===== config.mk =====
export PLATFORM = asap7
export DESIGN_NAME = alu_result_tracer
export DESIGN_NICKNAME = d
export VERILOG_FILES = /design/src/rtl/alu_result_tracer.sv
export SDC_FILE = /design/constraint.sdc
export NUM_CORES = 1
export LEC_CHECK = 0
export BUFFER_PORTS_ARGS = -buffer_cell BUFx4_ASAP7_75t_R
export CAP_MARGIN = 20
export CORE_ASPECT_RATIO = 2
export CORE_MARGIN = 0.75
export CORE_UTILIZATION = 63
export CORNER = WC
export DETAILED_ROUTE_END_ITERATION = 7
export PLACE_DENSITY_LB_ADDON = 0.08
export SYNTH_ARGS = -nofsm -noshare
export SYNTH_HDL_FRONTEND = slang
export SYNTH_SLANG_ARGS = --single-unit

===== constraint.sdc =====
# times in ps, capacitances in fF
create_clock -name clk -period 1050 [get_ports clk]
set_input_delay 157.5 -clock clk [delete_from_list [all_inputs] [get_ports clk]]
set_output_delay 157.5 -clock clk [all_outputs]
set_load 2 [all_outputs]

===== src/rtl/alu_result_tracer.sv =====
// Capture stage for the 32-bit ALU result bus: tags each captured result with a
// free-running cycle stamp and buffers it in a first-word fall-through FIFO.
module alu_result_tracer #(
  parameter int unsigned DEPTH       = 16,
  parameter int unsigned STAMP_W     = 16,
  parameter int unsigned CHANGE_ONLY = 1
) (
  input  logic                     clk,
  input  logic                     reset,
  input  logic [31:0]              alu_result,
  input  logic                     capture_en,
  input  logic                     clear,
  input  logic                     rd_ready,
  output logic                     rd_valid,
  output logic [31:0]              rd_data,
  output logic [STAMP_W-1:0]       rd_stamp,
  output logic [$clog2(DEPTH):0]   count,
  output logic                     full,
  output logic                     overflow,
  output logic [7:0]               drop_count
);

  localparam int unsigned AW = $clog2(DEPTH);
  localparam int unsigned EW = 32 + STAMP_W;
  localparam logic [AW:0] FULL_CNT = (AW + 1)'(DEPTH);

  logic [AW-1:0]      wr_ptr_q, wr_ptr_d;
  logic [AW-1:0]      rd_ptr_q, rd_ptr_d;
  logic [AW:0]        count_q, count_d;
  logic               overflow_q, overflow_d;
  logic [7:0]         drop_q, drop_d;
  logic [STAMP_W-1:0] stamp_q, stamp_d;
  logic [31:0]        last_q, last_d;
  logic               last_vld_q, last_vld_d;
  logic [EW-1:0]      mem_q [DEPTH];
  logic [EW-1:0]      head;

  logic full_w, req, pop, push, drop;

  always_comb begin
    full_w = (count_q == FULL_CNT);
    req    = capture_en && ((CHANGE_ONLY == 0) || !last_vld_q || (alu_result != last_q));
    pop    = (count_q != '0) && rd_ready;
    // A pop in the same cycle frees the slot, so a full FIFO still accepts the push.
    push   = req && (!full_w || pop);
    drop   = req && full_w && !pop;
  end

  always_comb begin
    stamp_d    = stamp_q + STAMP_W'(1);
    wr_ptr_d   = wr_ptr_q;
    rd_ptr_d   = rd_ptr_q;
    count_d    = count_q;
    overflow_d = overflow_q;
    drop_d     = drop_q;
    last_d     = last_q;
    last_vld_d = last_vld_q;
    if (clear) begin
      wr_ptr_d   = '0;
      rd_ptr_d   = '0;
      count_d    = '0;
      overflow_d = 1'b0;
      drop_d     = '0;
      last_vld_d = 1'b0;
    end else begin
      wr_ptr_d = wr_ptr_q + AW'(push);
      rd_ptr_d = rd_ptr_q + AW'(pop);
      count_d  = count_q + (AW + 1)'(push) - (AW + 1)'(pop);
      if (push) begin
        last_d     = alu_result;
        last_vld_d = 1'b1;
      end
      if (drop) begin
        overflow_d = 1'b1;
        if (drop_q != 8'hff) drop_d = drop_q + 8'd1;
      end
    end
  end

  always_ff @(posedge clk or negedge reset) begin
    if (!reset) begin
      wr_ptr_q   <= '0;
      rd_ptr_q   <= '0;
      count_q    <= '0;
      overflow_q <= 1'b0;
      drop_q     <= '0;
      stamp_q    <= '0;
      last_q     <= '0;
      last_vld_q <= 1'b0;
    end else begin
      wr_ptr_q   <= wr_ptr_d;
      rd_ptr_q   <= rd_ptr_d;
      count_q    <= count_d;
      overflow_q <= overflow_d;
      drop_q     <= drop_d;
      stamp_q    <= stamp_d;
      last_q     <= last_d;
      last_vld_q <= last_vld_d;
    end
  end

  // Storage carries no reset; visibility is governed entirely by count and pointers.
  always_ff @(posedge clk) begin
    if (reset && push && !clear) mem_q[wr_ptr_q] <= {alu_result, stamp_q};
  end

  always_comb begin
    head       = mem_q[rd_ptr_q];
    rd_valid   = (count_q != '0);
    rd_data    = rd_valid ? head[EW-1:STAMP_W] : '0;
    rd_stamp   = rd_valid ? head[STAMP_W-1:0] : '0;
    count      = count_q;
    full       = full_w;
    overflow   = overflow_q;
    drop_count = drop_q;
  end

endmodule

# Word-level counts from Yosys, hierarchy flattened
# Memories as Yosys holds them, arrays and structs flattened.
# Cells that the tools add are included.
# totals
n_memories,1
register_bits,71
mem_bits_rw,768
word_cells,52
latchBits,0
mem_bits_ro,0
# mem_list
memory,depth,width,rd,rd_ports_with_merged_regs,wr,line_no,rtl
mem_q,16,48,1,0,1,35,logic [EW-1:0] mem_q [DEPTH];
# op_classes
n_reduce_logical,19
shift,0
div,0
add_sub_neg,6
n_eq_ne,3
magnitude_cmp,0
mul,0
bitwise_logic,1
mux,14
# ops
operator,n
$mux W32,1
$ne A32 B32 Y1,1
$mux W8,3
$add A16 B1 Y16 const B,1
$mux W16,1
$add A4 B1 Y4,2
$add A8 B1 Y8 const B,1
$mux W4,2
$ne A8 B8 Y1 const B,1
$logic_and A1 B1 Y1,7
$mux W1,6
$reduce_bool A2 Y1,3
$add A5 B1 Y5,1
$eq A5 B5 Y1 const B,1
$mux W5,1
$reduce_bool A5 Y1,1
$sub A5 B1 Y5,1
$logic_not A1 Y1,4
$reduce_and A2 Y1,2
$logic_or A1 B1 Y1,2
$not A1 Y1,1

# Logic depth before layout (Yosys ltp)
# depth
depth_word,8
depth_mapped,15
mapped_depth_nobuf,13

# Worst setup path after synthesis
# OpenSTA, ideal clock, no wires.
# synth_path
path_type,input-to-reg
start,input alu_result[19]
end,"register count_q[4], in the netlist count[4]"
stages,15
setup_time_ps,33.9
arrival_ps,798.7
required_time_ps,1016.1
path_slack_ps,217.4
path_cell_list,BUFx2 -> XNOR2x2 -> OR5x1 -> OR2x2 -> OR4x1 -> BUFx6f -> AOI21x1 -> NOR2x1 -> OR2x2 -> FAx1 -> INVx1 -> OR4x1 -> OA21x2 -> XNOR2x2 -> AND2x2
# synth_via
elab_chain_cells,7
# synth_rtl
item,line_no,rtl
"start, declared",10,"input logic [31:0] alu_result,"
$ne A32 B32 Y1,42,req = capture_en && ((CHANGE_ONLY == 0) || !last_vld_q || (alu_result != last_q));
$logic_or A1 B1 Y1,42,
$logic_and A1 B1 Y1,42,
$logic_and A1 B1 Y1,45,push = req && (!full_w || pop);
$add A5 B1 Y5,68,count_d = count_q + (AW + 1)'(push) - (AW + 1)'(pop);
$sub A5 B1 Y5,68,
$mux W5,58,if (clear) begin
via count_d[4],29,"logic [AW:0] count_q, count_d;"
"end signal, assigned",93,count_q <= count_d;
"end, declared",29,
# The timed path passes the listed nets, and every way through them passes these cells.
# A chain may end at the register's enable or synchronous reset.

# Final worst setup path
# layout_path
start,register rd_ptr_q[0]
end,output rd_data[0]
# layout_via
elab_chain_cells,2
# layout_rtl
item,line_no,rtl
"start, declared",28,"logic [AW-1:0] rd_ptr_q, rd_ptr_d;"
"start signal, assigned",92,rd_ptr_q <= rd_ptr_d;
$mem_v2 Z16 W48,--,
$mux W32,110,rd_data = rd_valid ? head[EW-1:STAMP_W] : '0;
"end, declared",15,"output logic [31:0] rd_data,"
# No other way between the ends.

==> metrics.yaml <==
timing:
  slew_headroom_pct: 13.6
  period_share_pct: 88.0
  tightest_slew_ps: 276
  fmax_ghz: 1.08
  finalClockSkew_ps: 14.4
  grt_setup_unrepaired: "false"
  drv_slew: 0
  hold_slack_ps: 45.5
  fin_crit_ps: 924
  setup_viol: 0
  finalSetupTns_ps: 0
  hold_viol: 0
drt:
  avgViaCountPerCell: 8.53
  drtPass1Iterations: 6
  wl_per_cell_microns: 3.01
  num_vias: 43180
  ant_nets: 0
  drc: 0
  drt_iter0_drc: 998
  drt-total-wl_microns: 15300
global_routing:
  grt_pass1_vias: 38076
  grt_pass1_wl_microns: 22200
  grt_max_degree: 88
  grt_use_total_pct: 17.1
  grt_overflow_total: 0
floorplan:
  die_x_microns: 23.3
  io_pins: 101
  dieArea_sq_um: 1050
  initial_utilization_pct: 63.1
  row_count: 161
  die_h_microns: 45.0
  coreArea_sq_um: 946
setup_path:
  crit_path_start_kind: "flip-flop"
  crit_path_end_kind: "primary output"
  path_cells: "BUFx3, BUFx5, OA211x2, OR3x1, OA211x2, OA21x2, BUFx4"
  arrival_ps: 767
  max_stage_delay_ps: 111
  setup.worst_path.class: "reg -> out"
  cpMaxStageDelayCell: "DFFASRHQNx1"
  cp_max_fo: 60
  cp_common_cell: "OA211x2"
  crit_required_ps: 893
synthesis:
  synthArstFlopShare_pct: 8.46
  synthCells: 4887
  syn_avg_cell_area_sq_um: 0.122
  synth_top_flop_cell: "DFFHQNx1"
  synth_seq_cells: 839
  yosysUniqueCellTypes: 36
  synth_area_sq_um: 597
  synth_warnings: 1
  ys_seq_area_share_pct: 42.0
place:
  portBuffers: 100
  place.gp.congestion: 0.580
  dp_hpwl_microns: 8840
cts:
  clk_path_buf_depth: 3
  ctsHoldBuffers: 0
  htreeDepth: 2
  cts_setup_buffers: 0
  cts.sinks: 839
  cts_buffers: 41
  root_buffer: "BUFx16f"
  cts_tree: "done"
  cts.repair.resized: 0
  clk_latency_ps: 122
  path_clk_slew_ps: 25
worst_hold_path:
  hold_path_class: "in -> async"
final_layout:
  syn_to_final_growth_pct: 3.02
  nets: 4747
  fillers: 5364
  drive_gt1_share_pct: 19.0
  insertedDiodeCount: 0
power_and_ir_drop:
  leakage_nw: 7970
  total_power_mw: 2.21
  p_per_area_nw_per_um2: 3590
  ir_drop_v: 0.00310
job:
  drv_cap: 0
run_status:
  status: "complete, no violations"
[metrics by stage]
stage               cell area (sq um)  utilization [%]  std cells  setup slack [ps]
floorplan                         600                -       4957               217
global placement                  593             62.7       4988               131
detailed placement                593             62.7       4988               137
CTS                               615             65.0       5061               133
global route                      615             65.0       5061               116
finish                            615             65.0       5061               126
[cells in the final DEF, fill, tap and decap left out, drive strengths merged, types with 4 or more instances in the layout]
cell       count
AND5           5
INV          645
OR3          198
OA211        386
OR5            4
XNOR2         27
AO221          6
OR2            5
AOI21        278
AND4           5
OA21         104
DFFASRHQN     71
TIEHI         71
AND3         801
OAI21         17
XOR2          10
AND2          50
NAND2        444
OR4            8
NOR2          22
DFFHQN       768
BUF          285
AO21         517
[area by class of cell]
type	instances	area, sq um	share of cell area [%]
multi-input cells	2898	280	45.5
well taps	322	9.39	1.53
clock inverters	10	1.24	0.201
repair buffers	222	22.0	3.58
tie cells	71	3.11	0.505
inverters	636	27.9	4.54
flip-flops and latches	839	251	40.8
clock buffers	63	20.9	3.39
[kinds of logic (layout without fill, tap and decap cells)]
| family | after synthesis | after routing | share of synthesized area (%) |
|---|---|---|---|
| flops | 839 | 839 | 42.0 |
| buf+inv | 1149 | 931 | 11.1 |
| other cells | 1 | 71 | 0.00732 |
| fa+ha+maj | 1 | 1 | 0.0342 |
| xor+xnor | 37 | 37 | 0.996 |
| compound gates | 1315 | 1315 | 23.0 |
| simple gates | 1545 | 1545 | 22.8 |
[routing by layer]
metal	global-route usage [%]	wire, microns	vias up
M6	0	0	4
M7	0	13	-
M1	-	-	15883
M2	36.1	4700	24163
M3	40.7	8560	2899
M5	2.98	374	4
M4	2.02	1610	227
[synth_stat cells, types with 3 or more instances]
cell type | count | area, sq um
INVx1 | 636 | 27.8
AND3x1 | 801 | 70.1
AO22x1 | 3 | 0.394
BUFx4f | 4 | 0.467
OA21x2 | 104 | 10.6
BUFx3 | 64 | 5.60
OR2x2 | 5 | 0.437
DFFASRHQNx1 | 71 | 26.9
NOR3x1 | 3 | 0.481
XNOR2x2 | 26 | 4.17
OR4x1 | 8 | 0.816
OA211x2 | 386 | 45.0
AOI21x1 | 278 | 32.4
OAI22x1 | 3 | 0.437
AND5x1 | 3 | 0.350
AO221x1 | 6 | 0.875
OR5x1 | 4 | 0.467
BUFx2 | 443 | 32.3
AO21x1 | 501 | 43.8
NAND2x1 | 442 | 38.7
OAI21x1 | 17 | 1.98
AND4x1 | 4 | 0.408
OR3x1 | 198 | 17.3
NOR2x1 | 22 | 1.92
DFFHQNx1 | 768 | 224
AO21x2 | 16 | 1.63
AND2x2 | 50 | 4.37
XOR2x2 | 10 | 1.60
[critical path: cells and delay by family (launching register included)]
kind	cells	cell delay (ps)
AOI/OAI and AO/OA	3	203
buffers and inverters	3	235
DFF	1	111
and+or+nand+nor	1	51
[worst paths after layout]
path / startpoint / endpoint / slack (ps) / cells past startpoint
min in group clk: mem_q[3][9]$_DFFE_PP_ / mem_q[3][9]$_DFFE_PP_ / 78 / 1
setup / recovery: rd_ptr_q[0]$_DFF_PN0_ / rd_data[0] / 126 / 7
setup reg to reg: last_q[3]$_DFFE_PN0P_ / count[4]$_DFF_PN0_ / 245 / 13
hold reg to reg: mem_q[3][9]$_DFFE_PP_ / mem_q[3][9]$_DFFE_PP_ / 78 / 1
max in group asynchronous: reset / last_q[31]$_DFFE_PN0P_ / 815 / 2
hold / removal: reset / rd_ptr_q[3]$_DFF_PN0_ / 46 / 1
[sequential cells by signal (all words and copies together) (netlist names)]
register and flops:
count 5, drop_count 8, last_q 32, last_vld_q 1, mem_q 768, overflow 1, rd_ptr_q 4, stamp_q 16
wr_ptr_q 4
[power breakdown]
part | switching [mW] | internal (mW) | leakage, nW | total [mW]
Sequential | 0.0558 | 0.869 | 2350 | 0.927
Combinational | 0.322 | 0.347 | 5140 | 0.673
Clock | 0.259 | 0.351 | 477 | 0.611
Power figures use the tool's default switching activity.
